[config.mk]
export PLATFORM = asap7
export DESIGN_NAME = phase_sequence_master_flat
export DESIGN_NICKNAME = d
export VERILOG_FILES = /design/src/rtl/phase_sequence_master_if.sv /design/src/rtl/phase_sequence_master.sv /design/src/flat_wrapper.sv
export SDC_FILE = /design/constraint.sdc
export NUM_CORES = 1
export LEC_CHECK = 0
export ABC_AREA = 1
export BUFFER_PORTS_ARGS = -buffer_cell BUFx2_ASAP7_75t_R
export CAP_MARGIN = 0
export CORE_UTILIZATION = 45
export CORNER = BC
export DETAILED_ROUTE_END_ITERATION = 6
export HOLD_SLACK_MARGIN = 3.0
export PLACE_DENSITY = 0.66
export SYNTH_ARGS = -nofsm -noshare
export SYNTH_HDL_FRONTEND = slang
export SYNTH_SLANG_ARGS = --single-unit
[constraint.sdc]
# times in ps, capacitances in fF
create_clock -name clk -period 255 [get_ports clk]
set_input_delay 12.75 -clock clk [delete_from_list [all_inputs] [get_ports clk]]
set_output_delay 12.75 -clock clk [all_outputs]
set_load 1 [all_outputs]
[src/rtl/phase_sequence_master_if.sv]
`default_nettype none
// ============================================================================
//  Module      : phase_sequence_master_if
//  Description : Command/phase bundle between the control logic, the
//                phase_sequence_master and the T1/T2/T3 sequencer.
//                master modport : the controller (drives nSTART/nSTOP/status)
//                slave modport  : the control/UI side and sequencer returns
//  Signals     : cmd_start, cmd_stop, cycle_target  - commands from control
//                t1, t2, t3                         - phases from sequencer
//                n_start, n_stop                    - active-low to sequencer
//                busy, done, err, err_code          - status
//                cycle_count                        - T3 phases since start
//  Revision    : 1.0  initial release
// ============================================================================
interface phase_sequence_master_if #(
  parameter int CNT_W = 8
);
  logic             cmd_start;
  logic             cmd_stop;
  logic [CNT_W-1:0] cycle_target;
  logic             t1;
  logic             t2;
  logic             t3;
  logic             n_start;
  logic             n_stop;
  logic             busy;
  logic             done;
  logic             err;
  logic [1:0]       err_code;
  logic [CNT_W-1:0] cycle_count;

  modport master (
    input  cmd_start, cmd_stop, cycle_target, t1, t2, t3,
    output n_start, n_stop, busy, done, err, err_code, cycle_count
  );

  modport slave (
    output cmd_start, cmd_stop, cycle_target, t1, t2, t3,
    input  n_start, n_stop, busy, done, err, err_code, cycle_count
  );
endinterface
`default_nettype wire

[src/rtl/phase_sequence_master.sv]
`default_nettype none
// ============================================================================
//  Module      : phase_sequence_master
//  Description : Command-side controller for the three-phase T1->T2->T3
//                sequencer. Starts the sequencer via nSTART, runs a requested
//                number of cycles (or until stopped), stops it via nSTOP and
//                checks the returned phases for legal one-hot cyclic order.
//  Ports       : clk  - system clock, all logic on posedge
//                rst  - synchronous reset, active-high
//                bus  - phase_sequence_master_if.master (commands, phases,
//                       nSTART/nSTOP, busy/done/err/err_code/cycle_count)
//  Parameters  : CNT_W   - width of cycle_target / cycle_count
//                TIMEOUT - max clocks in START/STOP before a timeout error
//  Revision    : 1.0  initial release
// ============================================================================
module phase_sequence_master #(
  parameter int CNT_W   = 8,
  parameter int TIMEOUT = 4
) (
  input  wire logic                  clk,
  input  wire logic                  rst,
  phase_sequence_master_if.master    bus
);

  localparam int TO_W = (TIMEOUT > 1) ? $clog2(TIMEOUT) : 1;
  localparam logic [TO_W-1:0] c_to_last = TO_W'(TIMEOUT - 1);

  localparam logic [1:0] c_err_pattern = 2'b01;
  localparam logic [1:0] c_err_order   = 2'b10;
  localparam logic [1:0] c_err_timeout = 2'b11;

  typedef enum logic [2:0] {
    S_IDLE  = 3'd0,
    S_START = 3'd1,
    S_RUN   = 3'd2,
    S_STOP  = 3'd3,
    S_ERROR = 3'd4
  } state_t;

  state_t           r_state;
  logic [2:0]       r_p_prev;
  logic [TO_W-1:0]  r_tcnt;
  logic [CNT_W-1:0] r_target;
  logic             r_stop_latch;
  logic             r_n_start;
  logic             r_n_stop;
  logic             r_busy;
  logic             r_done;
  logic             r_err;
  logic [1:0]       r_err_code;
  logic [CNT_W-1:0] r_cycle_count;

  logic [2:0] w_p;
  logic       w_one_hot;
  logic [2:0] w_succ;
  logic       w_t3_entry;
  logic       w_stop_cond;
  logic       w_err_req;
  logic [1:0] w_err_code;

  assign w_p        = {bus.t3, bus.t2, bus.t1};
  assign w_one_hot  = (w_p == 3'b001) || (w_p == 3'b010) || (w_p == 3'b100);
  // The only legal next phase is the previous one rotated up by one.
  assign w_succ     = {r_p_prev[1:0], r_p_prev[2]};
  assign w_t3_entry = (w_p == 3'b100) && (r_p_prev != 3'b100);
  // A stop request arriving on the same edge as T2 entry still takes effect.
  assign w_stop_cond = r_stop_latch || bus.cmd_stop ||
                       ((r_target != '0) && ((r_cycle_count + CNT_W'(1)) == r_target));

  // Error detection is resolved first so it pre-empts any stop decision.
  always_comb begin
    w_err_req  = 1'b0;
    w_err_code = 2'b00;
    case (r_state)
      S_START: begin
        if ((w_p != 3'b000) && (w_p != 3'b001)) begin
          w_err_req  = 1'b1;
          w_err_code = w_one_hot ? c_err_order : c_err_pattern;
        end else if ((w_p == 3'b000) && (r_tcnt == c_to_last)) begin
          w_err_req  = 1'b1;
          w_err_code = c_err_timeout;
        end
      end
      S_RUN, S_STOP: begin
        // In STOP an all-zero vector is the clean completion, not an error.
        if (!((r_state == S_STOP) && (w_p == 3'b000))) begin
          if (!w_one_hot) begin
            w_err_req  = 1'b1;
            w_err_code = c_err_pattern;
          end else if (w_p != w_succ) begin
            w_err_req  = 1'b1;
            w_err_code = c_err_order;
          end else if ((r_state == S_STOP) && (r_tcnt == c_to_last)) begin
            w_err_req  = 1'b1;
            w_err_code = c_err_timeout;
          end
        end
      end
      default: begin
        w_err_req  = 1'b0;
        w_err_code = 2'b00;
      end
    endcase
  end

  always_ff @(posedge clk) begin
    if (rst) begin
      r_state       <= S_IDLE;
      r_p_prev      <= 3'b000;
      r_tcnt        <= '0;
      r_target      <= '0;
      r_stop_latch  <= 1'b0;
      r_n_start     <= 1'b1;
      r_n_stop      <= 1'b1;
      r_busy        <= 1'b0;
      r_done        <= 1'b0;
      r_err         <= 1'b0;
      r_err_code    <= 2'b00;
      r_cycle_count <= '0;
    end else begin
      r_p_prev <= w_p;
      r_done   <= 1'b0;

      if ((r_state == S_START || r_state == S_RUN) && bus.cmd_stop) begin
        r_stop_latch <= 1'b1;
      end

      if (w_err_req) begin
        r_state    <= S_ERROR;
        r_err      <= 1'b1;
        r_err_code <= w_err_code;
        r_n_start  <= 1'b1;
        r_n_stop   <= 1'b0;
        r_busy     <= 1'b0;
      end else begin
        case (r_state)
          S_IDLE: begin
            if (bus.cmd_start && (w_p == 3'b000)) begin
              r_state       <= S_START;
              r_n_start     <= 1'b0;
              r_busy        <= 1'b1;
              r_cycle_count <= '0;
              r_target      <= bus.cycle_target;
              // A stop arriving with the start yields a single-cycle run.
              r_stop_latch  <= bus.cmd_stop;
              r_tcnt        <= '0;
            end
          end
          S_START: begin
            if (w_p == 3'b001) begin
              r_state   <= S_RUN;
              r_n_start <= 1'b1;
            end else begin
              r_tcnt <= r_tcnt + TO_W'(1);
            end
          end
          S_RUN: begin
            if (w_t3_entry) begin
              r_cycle_count <= r_cycle_count + CNT_W'(1);
            end
            // Phase order is already verified, so P=010 here is a T2 entry.
            if ((w_p == 3'b010) && w_stop_cond) begin
              r_state  <= S_STOP;
              r_n_stop <= 1'b0;
              r_tcnt   <= '0;
            end
          end
          S_STOP: begin
            if (w_p == 3'b000) begin
              r_state  <= S_IDLE;
              r_n_stop <= 1'b1;
              r_done   <= 1'b1;
              r_busy   <= 1'b0;
            end else begin
              if (w_t3_entry) begin
                r_cycle_count <= r_cycle_count + CNT_W'(1);
              end
              r_tcnt <= r_tcnt + TO_W'(1);
            end
          end
          default: begin
            // ERROR holds everything until reset.
          end
        endcase
      end
    end
  end

  assign bus.n_start     = r_n_start;
  assign bus.n_stop      = r_n_stop;
  assign bus.busy        = r_busy;
  assign bus.done        = r_done;
  assign bus.err         = r_err;
  assign bus.err_code    = r_err_code;
  assign bus.cycle_count = r_cycle_count;

endmodule
`default_nettype wire

[src/flat_wrapper.sv]
// flat-port wrapper written by rule: the top's interface ports become plain ports
module phase_sequence_master_flat 
#(
  parameter int CNT_W   = 8,
  parameter int TIMEOUT = 4
)
  (clk, rst, bus_cmd_start, bus_cmd_stop, bus_cycle_target, bus_t1, bus_t2, bus_t3, bus_n_start, bus_n_stop, bus_busy, bus_done, bus_err, bus_err_code, bus_cycle_count);
  phase_sequence_master_if #(.CNT_W(CNT_W)) bus_i ();
  input  wire logic clk;
  input  wire logic rst;
  input wire logic [$bits(bus_i.cmd_start)-1:0] bus_cmd_start;
  input wire logic [$bits(bus_i.cmd_stop)-1:0] bus_cmd_stop;
  input wire logic [$bits(bus_i.cycle_target)-1:0] bus_cycle_target;
  input wire logic [$bits(bus_i.t1)-1:0] bus_t1;
  input wire logic [$bits(bus_i.t2)-1:0] bus_t2;
  input wire logic [$bits(bus_i.t3)-1:0] bus_t3;
  output wire logic [$bits(bus_i.n_start)-1:0] bus_n_start;
  output wire logic [$bits(bus_i.n_stop)-1:0] bus_n_stop;
  output wire logic [$bits(bus_i.busy)-1:0] bus_busy;
  output wire logic [$bits(bus_i.done)-1:0] bus_done;
  output wire logic [$bits(bus_i.err)-1:0] bus_err;
  output wire logic [$bits(bus_i.err_code)-1:0] bus_err_code;
  output wire logic [$bits(bus_i.cycle_count)-1:0] bus_cycle_count;
  assign bus_i.cmd_start = bus_cmd_start;
  assign bus_i.cmd_stop = bus_cmd_stop;
  assign bus_i.cycle_target = bus_cycle_target;
  assign bus_i.t1 = bus_t1;
  assign bus_i.t2 = bus_t2;
  assign bus_i.t3 = bus_t3;
  assign bus_n_start = bus_i.n_start;
  assign bus_n_stop = bus_i.n_stop;
  assign bus_busy = bus_i.busy;
  assign bus_done = bus_i.done;
  assign bus_err = bus_i.err;
  assign bus_err_code = bus_i.err_code;
  assign bus_cycle_count = bus_i.cycle_count;
  phase_sequence_master #(.CNT_W(CNT_W), .TIMEOUT(TIMEOUT)) u_core (.clk(clk), .rst(rst), .bus(bus_i));
endmodule
# After elaboration in Yosys (flattened, before gate mapping)
# Cells that the tools add are included.
[word_totals] inputBits=15 output_inout_bits=15 regBits=32
[op_classes] muxes=45 bitwise_logic=2 add_sub_neg=2 reduce_logical=35 eq_ne=21
[ops] op="$mux W8" n=3
[ops] op="$pmux W8 S3" n=1
[ops] op="$mux W2" n=11
[ops] op="$mux W1" n=18
[ops] op="$mux W3" n=5
[ops] op="$ne A3 B1 Y1 const B" n=4
[ops] op="$pmux W3 S4" n=1
[ops] op="$reduce_and A3 Y1" n=4
[ops] op="$reduce_and A5 Y1" n=2
[ops] op="$eq A3 B2 Y1 const B" n=3
[ops] op="$logic_and A1 B1 Y1" n=9
[ops] op="$reduce_bool A3 Y1" n=3
[ops] op="$add A8 B1 Y8 const B" n=1
[ops] op="$eq A8 B8 Y1" n=1
[ops] op="$pmux W1 S2" n=4
[ops] op="$pmux W2 S4" n=1
[ops] op="$reduce_bool A8 Y1" n=1
[ops] op="$eq A3 B1 Y1 const B" n=2
[ops] op="$logic_not A3 Y1" n=2
[ops] op="$ne A2 B1 Y1 const B" n=3
[ops] op="$ne A2 B2 Y1 const B" n=3
[ops] op="$reduce_and A6 Y1" n=1
[ops] op="$logic_or A1 B1 Y1" n=5
[ops] op="$reduce_bool A5 Y1" n=1
[ops] op="13 further kinds" n=16

# Longest topological paths before layout
# Gate-level depths: netlist (run 1).
[depth] ltp_word=9 ltp_mapped=14 mapped_depth_nobuf=13

# Least setup slack after synthesis (run 1)
# Ideal clock, no wire load.
[synth_path] path_kind="register to register" start="register u_core.r_state[2]" end="register u_core.r_cycle_count[5], in the netlist u_core.bus.cycle_count[5]" slack_ps=12.0 setup_time_ps=15.2 t_arrival_ps=227.8 path_stages_with_launch=13 path_cell_list="DFFHQNx1 INVx4 NOR2x1 NAND2x2 INVx3 AND3x1 INVx1 AND3x2 AND2x4 NAND2x2 BUFx6f NAND2x1 AND3x2"
[synth_via] elab_chain_len=9
[synth_rtl] element="start: declaration" line_no="phase_sequence_master.sv:40" rtl="state_t r_state;"
[synth_rtl] element="start signal: assignment" line_no="phase_sequence_master.sv:108" rtl="r_state <= S_IDLE;"
[synth_rtl] element="start signal: assignment" line_no="phase_sequence_master.sv:129" rtl="r_state <= S_ERROR;"
[synth_rtl] element="start signal: assignment" line_no="phase_sequence_master.sv:139" rtl="r_state <= S_START;"
[synth_rtl] element="$eq A3 B2 Y1"
[synth_rtl] element="$logic_and A1 B1 Y1" line_no="phase_sequence_master.sv:93" rtl="end else if ((r_state == S_STOP) && (r_tcnt == c_to_last)) begin"
[synth_rtl] element="$mux W1" line_no="phase_sequence_master.sv:93"
[synth_rtl] element="$mux W1" line_no="phase_sequence_master.sv:90" rtl="end else if (w_p != w_succ) begin"
[synth_rtl] element="$mux W1" line_no="phase_sequence_master.sv:87" rtl="if (!w_one_hot) begin"
[synth_rtl] element="$mux W1" line_no="phase_sequence_master.sv:86" rtl="if (!((r_state == S_STOP) && (w_p == 3'b000))) begin"
[synth_rtl] element="$pmux W1 S2" line_no="phase_sequence_master.sv:74" rtl="case (r_state)"
[synth_rtl] element="$not A1 Y1 (no line)"
[synth_rtl] element="$reduce_and A4 Y1 (no line)"
[synth_rtl] element="end signal: assignment" line_no="phase_sequence_master.sv:159" rtl="r_cycle_count <= r_cycle_count + CNT_W'(1);"
[synth_rtl] element="end signal: assignment" line_no="phase_sequence_master.sv:176" rtl="r_cycle_count <= r_cycle_count + CNT_W'(1);"
[synth_rtl] element="end: declaration" line_no="phase_sequence_master.sv:51" rtl="logic [CNT_W-1:0] r_cycle_count;"
# Several ways; a longest one is shown, not always the timed one.
# A chain may end at the register's enable or synchronous reset.

# Final worst setup path (run 1)
[layout_path] start="register u_core.r_state[0]" end="register u_core.r_cycle_count[6], in the netlist u_core.bus.cycle_count[6]"
# The elaborated chain is that of the path after synthesis.

==> results of run 1 <==
## worst max path at each step
| stage | start | end | cells after the start |
|---|---|---|---|
| after floorplan | u_core.r_state[2]$_SDFFE_PP0P_ | u_core.bus.cycle_count[5]$_SDFFE_PP0P_ | 12 |
| after global placement | u_core.r_state[2]$_SDFFE_PP0P_ | u_core.bus.cycle_count[5]$_SDFFE_PP0P_ | 11 |
| after detailed placement | u_core.r_state[2]$_SDFFE_PP0P_ | u_core.bus.cycle_count[5]$_SDFFE_PP0P_ | 11 |
| after CTS | u_core.r_state[2]$_SDFFE_PP0P_ | u_core.bus.cycle_count[5]$_SDFFE_PP0P_ | 11 |
| after global routing | u_core.bus.cycle_count[2]$_SDFFE_PP0P_ | u_core.r_state[0]$_SDFFE_PP0P_ | 13 |
| final | u_core.r_state[0]$_SDFFE_PP0P_ | u_core.bus.cycle_count[6]$_SDFFE_PP0P_ | 10 |
## per-layer routing
layer	wire, um	global-route usage (%)
M4	34	2.00
M6	0	0
M3	266	12.8
M2	248	16.3
M7	0	0
M5	26	2.65
## cell usage in the layout (no fill, tap or decap), types with 2 or more instances in the layout
| cell | count |
|---|---|
| BUFx2 | 60 |
| INVx1 | 46 |
| DFFHQNx1 | 31 |
| NAND2x1 | 29 |
| AO21x1 | 18 |
| AND3x1 | 17 |
| OA21x2 | 16 |
| NOR2x1 | 14 |
| AOI21x1 | 12 |
| OAI21x1 | 9 |
| AND3x2 | 8 |
| BUFx3 | 8 |
| NAND3x1 | 7 |
| XOR2x2 | 6 |
| NOR2x2 | 6 |
| AND2x2 | 6 |
| INVx2 | 4 |
| OA211x2 | 4 |
| XOR2x1 | 4 |
| NAND2x2 | 3 |
| NOR3x1 | 3 |
| INVx3 | 2 |
| INVx4 | 2 |
| AND2x4 | 2 |
## worst max-delay path, delay by kind of cell, from the launching register on
kind / cells / cell delay, ps
flops: 1 / 53
compound gates: 2 / 28
simple gates: 5 / 118
buf+inv: 3 / 31
## repair_timing
| item | CTS | global route |
|---|---|---|
| hold buffers | 24 | 0 |
| setup buffers | 0 | 0 |
| endpoints found under the setup margin | 0 | 5 |
| gates resized for setup | 0 | 1 |
| endpoints found under the hold margin | 14 | 0 |
## power by group
group / total (mW) / internal (mW) / switching (mW)
logic: 0.602 / 0.284 / 0.318
registers: 0.305 / 0.262 / 0.0437
clock network: 0.111 / 0.0457 / 0.0657
total: 1.02 / 0.591 / 0.427
## cell type report
cell class	count	area share [%]
inverter	55	7.01
multi-input combinational	173	50.2
sequential	32	24.5
clock buffer	8	1.65
timing repair buffer	61	12.0
tap	60	4.59
## registers in the layout, summed over array words and instances (netlist names)
name                    count
u_core.bus.cycle_count      8
u_core.bus.err_code         2
u_core.bus.done             1
u_core.bus.n_start          1
u_core.r_target             8
u_core.r_p_prev             3
u_core.bus.n_stop           1
u_core.bus.err              1
u_core.bus.busy             1
u_core.r_tcnt               2
u_core.r_state              3
u_core.r_stop_latch         1
## logic make-up (layout without fill, tap and decap cells)
family / after synthesis / count (layout)
DFF: 32 / 32
AOI/OAI and AO/OA: 62 / 62
xor gates and xnor gates: 11 / 11
buffers and inverters: 61 / 124
and+or+nand+nor: 100 / 100
## metrics by stage
stage / instance area (um2) / hold WS, ps / std cells / setup slack [ps] / utilization [%]
CTS: 38.1 / 4.70 / 389 / 10.6 / 56.2
detailed placement: 35.7 / 29.9 / 357 / 8.27 / 52.6
global route: 38.1 / 3.25 / 389 / 1.12 / 56.2
global placement: 35.7 / 29.8 / 357 / 12.4 / 52.6
finish: 38.1 / 5.12 / 389 / 11.7 / 56.2
floorplan: 31.8 / 11.6 / 266 / 12.0 / -
==> impl_metrics.csv, run 1 <==
group,metric,value,unit
drt,postRouteAntennaNets,0,
cells_and_area,syn2layout_area_growth,19.8,%
logic_synthesis,synth_most_common_cell,"INVx1",
power,p_per_area,26700,nW/um2
run,cap_violations,0,
worst_setup_path,critPathCaptureType,"register",
logic_synthesis,ys.flop_type,"DFFHQNx1",
sta,period_minus_slack,243,ps
worst_setup_path,cp.arrival,274,ps
power,leakage,24.4,nW
worst_setup_path,slowest_delay,53,ps
sta,slew_headroom,76.0,%
logic_synthesis,yosysTopAreaCellShare,29.4,%
logic_synthesis,synth_warnings,1,
drt,drc_errors,0,
sta,max_freq,4110,MHz
min_path,min-delay-start,"bus_cycle_target[1]",
sta,final_hold_viol_count,0,
global_routing,grt_max_degree,22,
die,start_util,46.9,%
logic_synthesis,netlist_area,31.8,um2
logic_synthesis,ys_seq_elements,32,
logic_synthesis,synthAdderAreaFrac,0,%
cells_and_area,drive_gt1_share,40.7,%
logic_synthesis,synth_compound_area_share,20.6,%
cells_and_area,n_antenna_cell,0,
worst_setup_path,reg2reg_from,"u_core.r_state[0]$_SDFFE_PP0P_",
logic_synthesis,synth_top_cell_by_area,"DFFHQNx1",
drt,wire_per_inst,1.48,um
global_routing,grt_usage,6.89,%
min_path,min_to,"u_core.r_target[1]$_SDFFE_PP0P_",
die,rows,30,
logic_synthesis,synth-xor-area-share,5.73,%
worst_setup_path,critPathLaunchType,"register",
clocking,root_buffer,"BUFx2",
drt,routed_wirelength,577,um
worst_setup_path,path_class,"reg -> reg",
placement,gp_congestion,0.531,
logic_synthesis,synth_comb_area_leader,"simple AND/OR/NAND/NOR gates",
power,peakVddDrop,6.21,mV
cells_and_area,seq_area,9.35,um2
logic_synthesis,avgSynthCellArea,0.119,um2
clocking,htreeDepth,2,
worst_setup_path,worstPathMaxFanout,16,
logic_synthesis,synth.top_cells.by_count,"INVx1, DFFHQNx1, NAND2x1",
drt,drtIter0Drc,42,
sta,rsz0062_at_grt,"no",
cells_and_area,nNetsFinal,343,
sta,setup-tns-final,0,ps
cells_and_area,multi_input_area,19.1,um2
die,die_x,10.4,um
drt,viasPerCell,5.85,
die,ios,30,
clocking,cts_buffer_depth,2,
placement,dpl.hpwl,442,um
die,dieHeight,10.4,um
clocking,numClockSinks,32,
sta,fin_crit_sh,95.4,%
worst_setup_path,crit_chain,"INVx1, AND3x1, AND2x2, INVx1, AND2x2, INVx1, AOI21x1, NAND2x2, AO21x1, AND3x2",
die,fp.coreArea,67.8,um2
worst_setup_path,worstReg2RegEnd,"u_core.bus.cycle_count[6]$_SDFFE_PP0P_",
global_routing,first_global_vias,2202,
min_path,hold_depth,3,
run_status,status,"complete, no violations",
global_routing,grt-ovfl-total,0,
sta,finalSetupViolCount,0,
worst_setup_path,worst-r2r-cell-count,10,
clocking,clk_pin_slew,23,ps
sta,max_slew.worst_pin.slew,76.9,ps
min_path,hold_class,"in -> reg",
sta,slew_violations,0,
logic_synthesis,ys_types,34,
die,die-area,108,um2
clocking,cts_buffers,5,
sta,skew,2.79,ps
clocking,cts_tree,"done",
placement,io_buffers,29,
power,power,1.02,mW
worst_setup_path,cp_slowest_cell,"DFFHQNx1",
drt,via_count,2276,
logic_synthesis,ys_seq_area_share,29.4,%
logic_synthesis,syn_inst,266,
logic_synthesis,synthArstFlopShare,0,%
logic_synthesis,yosys-top-cells-area,"DFFHQNx1, NAND2x1, INVx1, OA21x2, AO21x1",
worst_setup_path,cp_common_cell,"INVx1",
drt,first_pass_iters,2,
clocking,insertion_delay,37,ps
worst_setup_path,rrSetupSlack,12,ps
global_routing,grt_first_pass_wirelength,966,um
cells_and_area,n_fill_cell,392,
logic_synthesis,synth_fp_nets,281,
worst_setup_path,crit_required,285,ps
logic_synthesis,synth-simple-area-share,33.9,%
No activity file was read; power rests on OpenSTA's default activity.
==> run 2, diff against run 1 <==
CORE_ASPECT_RATIO = 0.8   (was not set)
clock period = 270 ps   (was 255 ps; I/O delays follow)
==> run 2 against run 1 <==
Compared with the run above:
- via count is 1.8% higher
- count of clock-buffer cells in the layout is the same
- die area grew 0.20%
- setup slack gained 11 ps
- critical path depth unchanged
- largest power group unchanged
- total power is 2.4% lower
- clock power is 34% higher
- routed wire length rose by 1.4%
- fmax decreased by 1.7%
- flip-flop and latch count unchanged
==> impl_metrics.csv, run 2 (synthesis results as in run 1) <==
group,metric,value,unit
drt,wirelength_m2,271,um
global_routing,grt_usage,7.15,%
clocking,root_buffer,"BUFx2",
clocking,cts_buffers,5,
power,seqPwrFrac,29.2,%
placement,dp_cells,348,
worst_setup_path,worstReg2RegEnd,"u_core.bus.cycle_count[2]$_SDFFE_PP0P_",
drt,viasPerCell,6.08,
worst_setup_path,cp_common_cell,"INVx1",
drt,drtIter0Drc,59,
clocking,ctsResizeCount,0,
sta,finalSetupViolCount,0,
clocking,htreeDepth,2,
drt,postRouteAntennaNets,0,
global_routing,grt_max_degree,22,
power,p_int,589,uW
worst_setup_path,crit_chain,"INVx1, AND3x1, AND2x2, INVx1, AND2x2, INVx1, AOI21x1, NAND2x2, AO21x1, AND3x2",
worst_setup_path,reg2reg_from,"u_core.r_state[0]$_SDFFE_PP0P_",
worst_setup_path,crit_required,301,ps
cells_and_area,layout_common_cells,"BUFx2, INVx1, DFFHQNx1",
sta,period_minus_slack,247,ps
cells_and_area,instances_no_fill,381,
min_path,hold_class,"in -> reg",
die,fp.coreArea,68.1,um2
min_path,hold_depth,3,
worst_setup_path,rrSetupSlack,23,ps
clocking,insertion_delay,38,ps
power,peakVddDrop,6.99,mV
placement,io_buffers,29,
cells_and_area,n_fill_cell,378,
sta,final_hold_viol_count,0,
drt,first_pass_iters,4,
die,dieHeight,9.52,um
die,die_x,11.4,um
clocking,numClockSinks,32,
global_routing,grt_first_pass_wirelength,970,um
worst_setup_path,worst-r2r-cell-count,10,
worst_setup_path,critPathLaunchType,"register",
sta,fin_crit_sh,91.7,%
power,p_per_area,26100,nW/um2
sta,setup-tns-final,0,ps
drt,drc_errors,0,
power,power_switching,404,uW
placement,placed_area,35.3,um2
run,cap_violations,0,
sta,slew_headroom,76.2,%
placement,gp_congestion,0.549,
global_routing,grt-ovfl-total,0,
drt,via_count,2317,
sta,skew,3.59,ps
cells_and_area,utilization,55.8,%
drt,wire_per_inst,1.54,um
sta,max_freq,4040,MHz
worst_setup_path,critPathCaptureType,"register",
die,ios,30,
cells_and_area,drive_gt1_share,40.1,%
clocking,cts_tree,"done",
die,start_util,46.7,%
clocking,cts_buffer_depth,2,
worst_setup_path,path_class,"reg -> reg",
min_path,min_to,"u_core.r_target[0]$_SDFFE_PP0P_",
sta,slew_violations,0,
min_path,min-delay-start,"bus_cycle_target[0]",
cells_and_area,n_antenna_cell,0,
run_status,status,"complete, no violations",
placement,dpl.hpwl,451,um
worst_setup_path,worstPathMaxFanout,16,
sta,max_slew.worst_pin.slew,76.3,ps
sta,timing.hold.ws,6.09,ps
cells_and_area,design_area,38.0,um2
worst_setup_path,slowest_delay,52,ps
power,p_comb_share,55.9,%
die,die-area,108,um2
cells_and_area,nNetsFinal,341,
power,power_switching_share,40.7,%
cells_and_area,final_common_cell,"BUFx2",
die,rows,27,
drt,m4_length,52,um
worst_setup_path,cp.arrival,279,ps
worst_setup_path,cp_slowest_cell,"DFFHQNx1",
power,pwr-share-clk,15.0,%
power,leakage,24.5,nW
cells_and_area,syn2layout_area_growth,19.6,%
drt,route.m3.wl,243,um
global_routing,first_global_vias,2131,
drt,routed_wirelength,585,um
clocking,clk_pin_slew,22,ps
sta,rsz0062_at_grt,"no",
==> run 2: changes by cell type in the layout (fill, tap and decap cells not counted) <==
cell / change
BUFx12: +2
BUFx2: -1
BUFx3: -3
DFFHQNx1: +1
DFFHQNx2: -1
==> run 2: how the worst max path moves through the flow <==
stage,start,endpoint,slack [ps],cells after the start
after global routing,u_core.r_state[0]$_SDFFE_PP0P_,u_core.bus.cycle_count[5]$_SDFFE_PP0P_,12,10
after CTS,u_core.r_state[0]$_SDFFE_PP0P_,u_core.bus.cycle_count[7]$_SDFFE_PP0P_,23,10
after global placement,u_core.r_state[0]$_SDFFE_PP0P_,u_core.bus.cycle_count[0]$_SDFFE_PP0P_,25,10
after detailed placement,u_core.r_state[0]$_SDFFE_PP0P_,u_core.bus.cycle_count[2]$_SDFFE_PP0P_,20,10
after floorplan,u_core.r_state[2]$_SDFFE_PP0P_,u_core.bus.cycle_count[5]$_SDFFE_PP0P_,27,12
final,u_core.r_state[0]$_SDFFE_PP0P_,u_core.bus.cycle_count[2]$_SDFFE_PP0P_,23,10
==> run 2: critical path, delay by kind of cell, from the launching register on <==
kind                   cells  cell delay, ps
AND/OR/NAND/NOR            5             119
flip-flops                 1              51
buffers and inverters      3              39
AO/OA/AOI/OAI              2              28
==> run 2: cell type report <==
cell class | instances | area [um2] | area share (%)
Tap cell | 54 | 1.57 | 4.14
Multi-Input combinational cell | 173 | 19.1 | 50.3
Inverter | 55 | 2.67 | 7.02
Sequential cell | 32 | 9.33 | 24.5
Clock buffer | 8 | 0.948 | 2.49
Timing Repair Buffer | 59 | 4.37 | 11.5
==> run 2: what timing repair did <==
action | in CTS | in global routing
setup buffers | 0 | 0
hold endpoints to repair | 14 | 1
hold buffers | 24 | 1
==> run 2: power by group through the flow <==
stage | Combinational, mW | Sequential [mW] | Clock, mW
2_1_floorplan | 0.486 | 0.298 | 0
3_3_place_gp | 0.545 | 0.298 | 0
3_5_place_dp | 0.548 | 0.298 | 0
4_1_cts | 0.557 | 0.290 | 0.150
5_1_grt | 0.580 | 0.293 | 0.156
6_report | 0.555 | 0.290 | 0.149
==> run 2: per-stage QoR <==
stage               setup slack [ps]  total power [mW]
floorplan                       27.0             0.784
global placement                24.8             0.843
detailed placement              20.3             0.846
CTS                             22.9             0.997
global route                    11.8              1.03
finish                          22.5             0.994
==> run 2: metal layers <==
layer  vias to the layer above  GRT usage, %  share of wire [%]
M7                           -             0                  0
M6                           0             0                  0
M5                           0          2.22                2.9
M4                          19          2.25                8.9
M3                          99          11.7                 42
M2                        1240          19.0                 46
M1                         959             -                  -
